==> src/rtl/pong_pkg.sv <==
`default_nettype none
// ============================================================================
// Module      : pong_pkg
// Description : Shared types and constants for the pong match controller:
//               game state encoding, field widths, score-bit positions and
//               a saturating score increment helper.
// Revision    : 1.0 - initial release
// ============================================================================
package pong_pkg;

    localparam int SCORE_W = 8;
    localparam int VEL_W   = 8;
    localparam int TIMER_W = 16;

    localparam logic [SCORE_W-1:0] SCORE_MAX = 8'd255;
    localparam int SCORE_LEFT_BIT  = 1;
    localparam int SCORE_RIGHT_BIT = 0;

    typedef enum logic [1:0] {
        GS_IDLE      = 2'd0,
        GS_SERVE     = 2'd1,
        GS_PLAY      = 2'd2,
        GS_GAME_OVER = 2'd3
    } game_state_t;

    // Scores stick at SCORE_MAX instead of wrapping to zero.
    function automatic logic [SCORE_W-1:0] sat_inc(input logic [SCORE_W-1:0] s);
        return (s == SCORE_MAX) ? s : s + 1'b1;
    endfunction

endpackage
`default_nettype wire

==> src/rtl/serve_timer.sv <==
`default_nettype none
// ============================================================================
// Module      : serve_timer
// Description : Frame-tick down-counter that paces the SERVE phase.
//   clk, rst : clock, synchronous active-high reset (count -> 0)
//   load     : reload the count with DELAY (wins over tick)
//   tick     : one frame elapsed; decrements a non-zero count
//   done     : combinational, high on the tick that consumes the last frame
// Revision    : 1.0 - initial release
// ============================================================================
module serve_timer
    import pong_pkg::*;
#(
    parameter int unsigned DELAY = 60
) (
    input  logic clk,
    input  logic rst,
    input  logic load,
    input  logic tick,
    output logic done
);

    localparam logic [TIMER_W-1:0] LOAD_VAL = TIMER_W'(DELAY);

    logic [TIMER_W-1:0] count_q;
    logic [TIMER_W-1:0] count_d;

    always_comb begin
        count_d = count_q;
        if (load) begin
            count_d = LOAD_VAL;
        end else if (tick && (count_q != '0)) begin
            count_d = count_q - 1'b1;
        end
    end

    always_ff @(posedge clk) begin
        if (rst) begin
            count_q <= '0;
        end else begin
            count_q <= count_d;
        end
    end

    // A tick that lands on a load cycle is swallowed by the reload, so the
    // caller sees exactly DELAY ticks after entering SERVE.
    assign done = tick && !load && (count_q == TIMER_W'(1));

endmodule
`default_nettype wire

==> src/rtl/pong_game_controller.sv <==
`default_nettype none
// ============================================================================
// Module      : pong_game_controller
// Description : Match-level controller for the pong physics core. Tracks
//               scores, runs IDLE/SERVE/PLAY/GAME_OVER and issues re-serve
//               position/velocity with a one-cycle ball_reset pulse.
//   Inputs  : clk, rst (sync, active-high), frame_tick, start,
//             dimensions {width,height}, player_did_score {left,right}
//   Outputs : score {left,right}, game_state, play_en, ball_reset,
//             ball_position_init {w/2,h/2}, ball_velocity_init {vx,vy},
//             winner {left,right}
//   Build option : define PONG_WIN_BY_TWO_EN to require a two-point lead.
// Revision    : 1.0 - initial release
// ============================================================================
module pong_game_controller
    import pong_pkg::*;
#(
    parameter int unsigned       WIN_SCORE   = 11,
    parameter int unsigned       SERVE_DELAY = 60,
    parameter logic signed [7:0] SERVE_VX    = 8'sd2,
    parameter logic signed [7:0] SERVE_VY    = 8'sd1
) (
    input  logic        clk,
    input  logic        rst,
    input  logic        frame_tick,
    input  logic        start,
    input  logic [31:0] dimensions,
    input  logic [1:0]  player_did_score,
    output logic [15:0] score,
    output logic [1:0]  game_state,
    output logic        play_en,
    output logic        ball_reset,
    output logic [31:0] ball_position_init,
    output logic [15:0] ball_velocity_init,
    output logic [1:0]  winner
);

`ifdef PONG_WIN_BY_TWO_EN
    localparam bit WIN_BY_TWO = 1'b1;
`else
    localparam bit WIN_BY_TWO = 1'b0;
`endif

    game_state_t        state_q,      state_d;
    logic [SCORE_W-1:0] score_l_q,    score_l_d;
    logic [SCORE_W-1:0] score_r_q,    score_r_d;
    logic [1:0]         winner_q,     winner_d;
    logic               ball_reset_q, ball_reset_d;
    logic               play_en_q,    play_en_d;
    logic [31:0]        pos_q,        pos_d;
    logic [15:0]        vel_q,        vel_d;
    logic               vy_neg_q,     vy_neg_d;

    logic serve_now;     // entering SERVE on this edge
    logic serve_first;   // first serve of a match: vy restarts positive
    logic serve_vx_neg;  // serve toward the left player
    logic timer_done;
    logic left_pt;
    logic right_pt;

    // Win check on the scorer's post-point total. With win-by-two, a point
    // scored from 255-255 ends the game since neither side can pull ahead.
    function automatic logic is_win(input logic [SCORE_W-1:0] old_s,
                                    input logic [SCORE_W-1:0] new_s,
                                    input logic [SCORE_W-1:0] other);
        logic reached;
        logic lead2;
        logic both_max;
        reached  = 32'(new_s) >= WIN_SCORE;
        lead2    = {1'b0, new_s} >= ({1'b0, other} + 9'd2);
        both_max = (old_s == SCORE_MAX) && (other == SCORE_MAX);
        return WIN_BY_TWO ? ((reached && lead2) || both_max) : reached;
    endfunction

    assign left_pt  = player_did_score[SCORE_LEFT_BIT]  & ~player_did_score[SCORE_RIGHT_BIT];
    assign right_pt = player_did_score[SCORE_RIGHT_BIT] & ~player_did_score[SCORE_LEFT_BIT];

    serve_timer #(
        .DELAY (SERVE_DELAY)
    ) u_serve_timer (
        .clk  (clk),
        .rst  (rst),
        .load (serve_now),
        .tick (frame_tick),
        .done (timer_done)
    );

    always_comb begin
        state_d      = state_q;
        score_l_d    = score_l_q;
        score_r_d    = score_r_q;
        winner_d     = winner_q;
        pos_d        = pos_q;
        vel_d        = vel_q;
        vy_neg_d     = vy_neg_q;
        serve_now    = 1'b0;
        serve_first  = 1'b0;
        serve_vx_neg = 1'b0;

        unique case (state_q)
            GS_IDLE, GS_GAME_OVER: begin
                if (start) begin
                    score_l_d   = '0;
                    score_r_d   = '0;
                    winner_d    = 2'b00;
                    state_d     = GS_SERVE;
                    serve_now   = 1'b1;
                    serve_first = 1'b1;
                end
            end
            GS_SERVE: begin
                if (timer_done) begin
                    state_d = GS_PLAY;
                end
            end
            GS_PLAY: begin
                if (left_pt) begin
                    score_l_d = sat_inc(score_l_q);
                    if (is_win(score_l_q, score_l_d, score_r_q)) begin
                        state_d  = GS_GAME_OVER;
                        winner_d = 2'b10;
                    end else begin
                        state_d   = GS_SERVE;
                        serve_now = 1'b1;
                    end
                end else if (right_pt) begin
                    score_r_d = sat_inc(score_r_q);
                    if (is_win(score_r_q, score_r_d, score_l_q)) begin
                        state_d  = GS_GAME_OVER;
                        winner_d = 2'b01;
                    end else begin
                        state_d      = GS_SERVE;
                        serve_now    = 1'b1;
                        serve_vx_neg = 1'b1;
                    end
                end
            end
            default: state_d = GS_IDLE;
        endcase

        // Serve parameters are latched alongside the ball_reset pulse and
        // held until the next serve.
        if (serve_now) begin
            vy_neg_d = serve_first ? 1'b0 : ~vy_neg_q;
            pos_d    = {dimensions[31:16] >> 1, dimensions[15:0] >> 1};
            vel_d    = {serve_vx_neg ? -SERVE_VX : SERVE_VX,
                        vy_neg_d     ? -SERVE_VY : SERVE_VY};
        end

        ball_reset_d = serve_now;
        play_en_d    = (state_d == GS_PLAY);
    end

    always_ff @(posedge clk) begin
        if (rst) begin
            state_q      <= GS_IDLE;
            score_l_q    <= '0;
            score_r_q    <= '0;
            winner_q     <= 2'b00;
            ball_reset_q <= 1'b0;
            play_en_q    <= 1'b0;
            pos_q        <= '0;
            vel_q        <= '0;
            vy_neg_q     <= 1'b0;
        end else begin
            state_q      <= state_d;
            score_l_q    <= score_l_d;
            score_r_q    <= score_r_d;
            winner_q     <= winner_d;
            ball_reset_q <= ball_reset_d;
            play_en_q    <= play_en_d;
            pos_q        <= pos_d;
            vel_q        <= vel_d;
            vy_neg_q     <= vy_neg_d;
        end
    end

    assign score              = {score_l_q, score_r_q};
    assign game_state         = state_q;
    assign play_en            = play_en_q;
    assign ball_reset         = ball_reset_q;
    assign ball_position_init = pos_q;
    assign ball_velocity_init = vel_q;
    assign winner             = winner_q;

endmodule
`default_nettype wire

==> config.mk <==
export PLATFORM = ihp-sg13g2
export DESIGN_NAME = pong_game_controller
export DESIGN_NICKNAME = d
export VERILOG_FILES = /design/src/rtl/pong_pkg.sv /design/src/rtl/serve_timer.sv /design/src/rtl/pong_game_controller.sv
export SDC_FILE = /design/constraint.sdc
export NUM_CORES = 1
export LEC_CHECK = 0
export BUFFER_PORTS_ARGS = -buffer_cell sg13g2_buf_4
export CAP_MARGIN = 0
export CORE_ASPECT_RATIO = 1.1
export CORE_UTILIZATION = 40
export CTS_CLUSTER_SIZE = 4
export DETAILED_ROUTE_END_ITERATION = 16
export GPL_TIMING_DRIVEN = 0
export HOLD_SLACK_MARGIN = 0.05
export PLACE_DENSITY = 0.61
export SLEW_MARGIN = 20
export SYNTH_ARGS = -nofsm -noshare
export SYNTH_HDL_FRONTEND = slang
export SYNTH_SLANG_ARGS = --single-unit
==> constraint.sdc <==
create_clock -name clk -period 1.3 [get_ports clk]
set_input_delay 0.13 -clock clk [delete_from_list [all_inputs] [get_ports clk]]
set_output_delay 0.13 -clock clk [all_outputs]
set_load 0.02 [all_outputs]
==> flow_metrics.env, run 1 <==
export IMPL_r2r_start="score_r_q[6]"
export IMPL_yosys_warnings=1
export IMPL_track_usage_pct=7.89
export IMPL_fin_ws_ns=-0.0132
export IMPL_switching_power_mw=1.03
export IMPL_syn_avg_cell_area_um2=16.6
export IMPL_multi_input_area_um2=2890
export IMPL_violations="fanout limit, setup timing"
export IMPL_path_class="reg2reg"
export IMPL_well_tap_count=0
export IMPL_layout_nets=709
export IMPL_worstHoldStart="rst"
export IMPL_yosysUniqueCellTypes=32
export IMPL_clkPwrFrac_pct=28.7
export IMPL_vias_per_cell=5.21
export IMPL_p_int_mw=4.46
export IMPL_finalCriticalPeriod_ns=1.31
export IMPL_crit_start="score_r_q[6]"
export IMPL_rsz0062_at_grt="true"
export IMPL_ys_ff_latch=71
export IMPL_ir_drop_mv=7.96
export IMPL_setup_violations=2
export IMPL_cp_depth=9
export IMPL_path_cells="nor4_2 -> nand4_1 -> buf_2 -> nand3_1 -> buf_2 -> buf_8 -> buf_16 -> nand2_2 -> a21oi_2"
export IMPL_synth_seq_area_share_pct=53.8
export IMPL_regArea_um2=3500
export IMPL_cp_start_kind="flip-flop"
export IMPL_worstSkewPairLatency_ns=0.33
export IMPL_tightest_slew_ns=0.270
export IMPL_r2r_setup_slack_ns=-0.01
export IMPL_hpwlAfterDp_mm=10.6
export IMPL_max_stage_delay_ns=0.21
export IMPL_power_mw=5.49
export IMPL_syn_inst=390
export IMPL_yosys_area_top_type="dfrbpq_1"
export IMPL_die_h_um=168
export IMPL_clock_path_buffers=2
export IMPL_row_count=34
export IMPL_clock_sinks=71
export IMPL_grt_max_degree=17
export IMPL_cts_tree="done"
export IMPL_antenna_found_initial=0
export IMPL_avgRoutedWirePerCell_um=22.6
export IMPL_finClkSkew_ns=0.00651
export IMPL_wirelength_mm=15.3
export IMPL_cts_buffers=17
export IMPL_ctsRootBufferMaster="buf_4"
export IMPL_synth_area_leaders="dfrbpq_1, nand2_1, a21oi_1"
export IMPL_final_cell_mix="buf_4, tiehi, buf_1"
export IMPL_seq_power_share_pct=57.1
export IMPL_cpLargestDelayFamily="simple AND/OR/NAND/NOR gates"
export IMPL_gr_total_overflow=0
export IMPL_fin_cells=678
export IMPL_cp_slowest_cell="nand4_1"
export IMPL_slew_headroom_pct=89.2
export IMPL_final_util_pct=68.0
export IMPL_fin_tns_setup_ns=-0.0253
export IMPL_min_to="game_state[1]"
export IMPL_p_leak_nw=403
export IMPL_drtIter0Drc=188
export IMPL_dr_total_vias=3533
export IMPL_arrival_ns=1.51
export IMPL_powerDensity_nw_per_um2=521
export IMPL_drt_pass1_iterations=4
export IMPL_crit_path_frequent_cell="buf_2"
export IMPL_drive_above_1_share_pct=33.3
export IMPL_die_x_um=156
export IMPL_switching_share_pct=18.8
export IMPL_grt_pass1_wl_mm=23.7
export IMPL_whs_path_depth=2
export IMPL_h_tree_depth=4
export IMPL_dieArea_um2=26300
export IMPL_clkTransAtPathRegs_ns=0.03
export IMPL_syn2layout_area_growth_pct=62.9
export IMPL_setup_worst_path_end_class="flip-flop"
export IMPL_r2r_cells=9
export IMPL_synth_top_area_share_pct=53.8
export IMPL_synth_ff_type="dfrbpq_1"
export IMPL_final_antenna_net_count=0
export IMPL_initial_core_util_pct=41.8
export IMPL_fanout_violations=1
export IMPL_hold_violations=0
export IMPL_outcome="finished, violations left"
export IMPL_coreArea_um2=15500
export IMPL_hold_class="in2reg"
export IMPL_period_share_pct=101
export IMPL_max_freq_ghz=0.761
export IMPL_gp_congestion=0.543
export IMPL_grt_pass1_vias=3769
export IMPL_worst_path_max_fanout=8
export IMPL_drcViolationCount=0
export IMPL_n_antenna_cell=0
export IMPL_pwr_share_comb_pct=14.2
export IMPL_maxCapViolations=0
export IMPL_final_common_cell="buf_4"
export IMPL_drv_slew=0
export IMPL_critPathBufInv=4
export IMPL_n_fill_cell=734
export IMPL_syn_area_um2=6460
export IMPL_io_buffers=101
export IMPL_worst_ep_required_time_ns=1.50
export IMPL_dp_cells=578
export IMPL_ios=108
export IMPL_rr_endpoint="ball_position_init[18]"
## per-stage QoR
stage / area [um2] / setup slack [ns] / hold slack, ns
after CTS: 9870 / 0.00438 / 0.0642
after global routing: 10500 / -0.135 / 0.0681
after floorplan: 6990 / 0.101 / 0.240
final: 10500 / -0.0132 / 0.0716
after global placement: 8450 / -0.112 / 0.268
after detailed placement: 8560 / -0.486 / 0.277
## per-layer routing
layer	share of wire (%)	vias to the layer above	track usage [%]	routed length, um
Metal1	-	1882	-	-
Metal2	55	1598	19.5	8490
Metal3	43	51	12.4	6500
Metal4	1.8	2	0.341	272
Metal5	0.22	-	0	34
## sequential cells by signal, summed over array words and instances, names as in the netlist
signal,flops
ball_position_init,30
ball_reset,1
ball_velocity_init,3
game_state,2
play_en,1
score_l_q,8
score_r_q,8
u_serve_timer.count_q,16
winner,2
## synthesized netlist by cell type (3+ instances only)
master,count
and2_1,8
nor3_1,8
nand2b_1,8
dfrbpq_1,71
buf_2,4
or4_1,3
nand4_1,10
and3_1,6
a21oi_1,52
nor2b_1,10
a21o_1,6
buf_8,3
nor2_1,26
a22oi_1,8
nor4_1,3
nand3_1,6
nor4_2,5
buf_1,24
xor2_1,4
nand2_1,73
a221oi_1,3
o21ai_1,18
or2_1,4
inv_1,7
and4_1,5
xnor2_1,7
## worst register-to-register path, stage delays in order, from the launching register on
cell      delay [ns]
dfrbpq_2        0.20
nor4_2          0.16
nand4_1         0.21
buf_2           0.14
nand3_1         0.05
buf_2           0.12
buf_8           0.09
buf_16          0.07
nand2_2         0.06
a21oi_2         0.07
## power by group through the flow
| stage | Sequential, mW | Clock [mW] | Combinational, mW |
|---|---|---|---|
| 6_report | 3.14 | 1.58 | 0.777 |
| 5_1_grt | 3.14 | 1.72 | 0.840 |
| 4_1_cts | 3.13 | 1.61 | 0.637 |
| 3_5_place_dp | 3.16 | 0 | 0.533 |
| 3_3_place_gp | 3.16 | 0 | 0.516 |
| 2_1_floorplan | 3.19 | 0 | 0.282 |
## worst max-delay path by stage
stage	to
floorplan	ball_position_init[10]
global placement	ball_position_init[25]
detailed placement	ball_position_init[9]
CTS	ball_position_init[22]
global route	ball_position_init[19]
finish	ball_position_init[18]
## timing repair
item,4_1_cts,5_1_grt
setup buffers,27,18
hold buffers,33,0
resized for setup,36,85
pin swaps,7,60
hold endpoints to repair,32,0
setup endpoints to repair,54,60
## area by class of cell
cell class | count | area share [%]
inverter | 7 | 0.362
timing repair buffer | 192 | 26.1
buffer | 31 | 3.57
sequential | 71 | 33.3
clock buffer | 17 | 3.72
clock inverter | 9 | 0.465
tie | 74 | 5.10
multi-input combinational | 277 | 27.5
## kinds of logic (layout without fill, tap and decap cells)
family	after synthesis	after routing	synth area share, %
buffers and inverters	40	256	5.39
flip-flops	71	71	53.8
AO/OA/AOI/OAI	87	87	13.0
multiplexers	2	2	0.561
AND/OR/NAND/NOR	177	177	24.5
other	2	74	0.225
XOR/XNOR	11	11	2.47
Note: power is estimated with default switching activity, not from simulation.
==> run 2: changes to the inputs <==
--- a/config.mk
+++ b/config.mk
@@ -5,6 +5,7 @@
 export SDC_FILE = /design/constraint.sdc
 export NUM_CORES = 1
 export LEC_CHECK = 0
+export ABC_AREA = 1
 export BUFFER_PORTS_ARGS = -buffer_cell sg13g2_buf_4
 export CAP_MARGIN = 0
 export CORE_ASPECT_RATIO = 1.1
@@ -13,6 +14,7 @@
 export DETAILED_ROUTE_END_ITERATION = 16
 export GPL_TIMING_DRIVEN = 0
 export HOLD_SLACK_MARGIN = 0.05
+export MAX_ROUTING_LAYER = Metal4
 export PLACE_DENSITY = 0.61
 export SLEW_MARGIN = 20
 export SYNTH_ARGS = -nofsm -noshare
==> run 2 against run 1 <==
Count of clock-buffer cells in the layout unchanged. Design area down 1.2%. The run still ends with fanout limit, setup timing unresolved. Global-route usage up 3.0 points.
==> flow_metrics.env, run 2 <==
export IMPL_drtIter0Drc=207
export IMPL_r2r_cells=17
export IMPL_final_common_cell="buf_4"
export IMPL_h_tree_depth=4
export IMPL_gp_congestion=0.685
export IMPL_worstSkewPairLatency_ns=0.33
export IMPL_initial_core_util_pct=41.7
export IMPL_maxCapViolations=0
export IMPL_ys_ff_latch=71
export IMPL_worstHoldStart="frame_tick"
export IMPL_syn_avg_cell_area_um2=14.8
export IMPL_gr_total_overflow=0
export IMPL_route_metal4_wl_um=295
export IMPL_fin_tns_setup_ns=-14.67
export IMPL_tightest_slew_ns=0.291
export IMPL_whs_path_depth=3
export IMPL_n_fill_cell=771
export IMPL_drcViolationCount=0
export IMPL_synth_seq_area_share_pct=53.9
export IMPL_row_count=34
export IMPL_p_leak_nw=404
export IMPL_dr_total_vias=3482
export IMPL_ir_drop_mv=6.95
export IMPL_fin_cells=732
export IMPL_die_h_um=168
export IMPL_largest_reg_flops=30
export IMPL_arrival_ns=1.82
export IMPL_io_buffers=101
export IMPL_wl_metal3_mm=5.80
export IMPL_r2r_start="score_r_q[1]"
export IMPL_clock_sinks=71
export IMPL_well_tap_count=0
export IMPL_syn2layout_area_growth_pct=61.2
export IMPL_detailedPlace_worstSlack_ns=-0.621
export IMPL_cp_start_kind="flip-flop"
export IMPL_final_antenna_net_count=0
export IMPL_worst_ep_required_time_ns=1.49
export IMPL_worst_path_max_fanout=8
export IMPL_grt_pass1_wl_mm=23.8
export IMPL_fin_ws_ns=-0.330
export IMPL_rr_endpoint="ball_position_init[28]"
export IMPL_avgRoutedWirePerCell_um=20.0
export IMPL_yosys_area_top_type="dfrbpq_1"
export IMPL_crit_start="score_r_q[1]"
export IMPL_dieArea_um2=26300
export IMPL_finalCriticalPeriod_ns=1.63
export IMPL_syn_area_um2=6450
export IMPL_ios=108
export IMPL_min_to="u_serve_timer.count_q[15]"
export IMPL_hpwlAfterDp_mm=10.4
export IMPL_finClkSkew_ns=0.00356
export IMPL_setup_worst_path_end_class="flip-flop"
export IMPL_ctsRootBufferMaster="buf_4"
export IMPL_final_cell_mix="buf_4, inv_1, tiehi"
export IMPL_layout_nets=763
export IMPL_max_freq_ghz=0.614
export IMPL_clkTransAtPathRegs_ns=0.03
export IMPL_dp_cells=619
export IMPL_path_class="reg2reg"
export IMPL_drive_above_1_share_pct=29.1
export IMPL_n_antenna_cell=0
export IMPL_antenna_found_initial=0
export IMPL_synth_ff_type="dfrbpq_1"
export IMPL_die_x_um=156
export IMPL_clock_path_buffers=2
export IMPL_powerDensity_nw_per_um2=532
export IMPL_wirelength_mm=14.6
export IMPL_hold_class="in2reg"
export IMPL_drt_pass1_iterations=4
export IMPL_rsz0062_at_grt="true"
export IMPL_setup_violations=55
export IMPL_cts_tree="done"
export IMPL_period_share_pct=125
export IMPL_violations="fanout limit, setup timing"
export IMPL_outcome="finished, violations left"
export IMPL_hold_violations=0
export IMPL_drv_slew=0
export IMPL_vias_per_cell=4.76
export IMPL_cts_buffers=17
export IMPL_synth_area_leaders="dfrbpq_1, nand2_1, o21ai_1"
export IMPL_coreArea_um2=15500
export IMPL_r2r_setup_slack_ns=-0.33
export IMPL_grt_max_degree=17
export IMPL_track_usage_pct=10.9
export IMPL_synth_common_cells="nand2_1, inv_1, dfrbpq_1, o21ai_1, nor2_1"
export IMPL_yosysMostFrequentCell="nand2_1"
export IMPL_syn_inst=435
export IMPL_slew_headroom_pct=88.4
export IMPL_yosys_warnings=1
export IMPL_synth_top_area_share_pct=53.9
export IMPL_wirelength_metal2_mm=8.54
export IMPL_fanout_violations=1
export IMPL_grt_pass1_vias=3713
export IMPL_yosysUniqueCellTypes=31
==> run 2: cell count changes after synthesis, moves of 8 or more <==
cell / change
inv_1: +66
nor2_1: +13
o21ai_1: +29
and2_1: -8
a21oi_1: -20
==> run 2: cells by family after synthesis <==
family / synth area share, %
AO/OA/AOI/OAI: 12.0
XOR/XNOR: 2.02
buffers and inverters: 10.9
flip-flops: 53.9
other: 0.225
AND/OR/NAND/NOR: 21.0
==> run 2: worst max-delay path: stages, from the launching register on <==
cell      delay (ns)
dfrbpq_2        0.19
nand2_2         0.06
inv_2           0.04
nand2_2         0.05
nor3_2          0.12
nand2_2         0.08
nor2b_2         0.07
nand2_2         0.08
buf_1           0.09
o21ai_1         0.06
nor2b_2         0.06
nand3_1         0.07
nand2_2         0.10
nor2_2          0.09
inv_4           0.07
buf_8           0.09
buf_16          0.07
o21ai_1         0.09
==> run 2: routing by layer <==
layer   part of all wire [%]  global-route usage [%]  up-vias
Metal1                     -                       -     1927
Metal2                    58                    21.0     1487
Metal3                    40                    11.4       68
Metal4                   2.0                  0.0851        0
Metal5                     0                       -        -
==> run 2: per-stage QoR <==
stage / util, % / power [mW] / instance area [um2] / hold WS (ns)
2_1_floorplan: - / 3.52 / 6990 / 0.229
3_3_place_gp: 54.6 / 3.77 / 8460 / 0.279
3_5_place_dp: 55.2 / 3.79 / 8540 / 0.282
4_1_cts: 66.4 / 5.52 / 10300 / 0.0608
5_1_grt: 67.2 / 5.75 / 10400 / 0.0521
6_report: 67.2 / 5.54 / 10400 / 0.0728
==> run 2: cell type report <==
type | count | area (um2) | share of cell area (%)
Clock inverter | 9 | 49.0 | 0.471
Timing Repair Buffer | 199 | 2790 | 26.8
Clock buffer | 17 | 392 | 3.77
Multi-Input combinational cell | 259 | 2400 | 23.1
Buffer | 27 | 305 | 2.93
Sequential cell | 71 | 3490 | 33.6
Inverter | 76 | 435 | 4.19
Tie cell | 74 | 537 | 5.16
==> run 2: report_power, final <==
group,total (mW),switching [mW],internal [mW]
clock network,1.56,0.613,0.946
registers,3.17,0.0565,3.12
logic,0.803,0.375,0.428
total,5.54,1.04,4.49
==> run 2: repair_timing <==
item | in CTS | in global routing
gates resized for setup | 61 | 31
setup endpoints to repair | 63 | 68
setup buffers | 78 | 23
hold buffers | 30 | 0
endpoints found under the hold margin | 30 | 0
pin swaps | 18 | 31
==> run 2: how the worst max path moves through the flow <==
stage                        endpoint  cells past startpoint  slack [ns]
2_1_floorplan  ball_position_init[24]                     15       -0.19
4_1_cts        ball_position_init[28]                     16       -0.33
3_3_place_gp   ball_position_init[14]                     15       -0.42
5_1_grt        ball_position_init[28]                     17       -0.46
3_5_place_dp   ball_position_init[28]                     15       -0.62
6_report       ball_position_init[28]                     17       -0.33
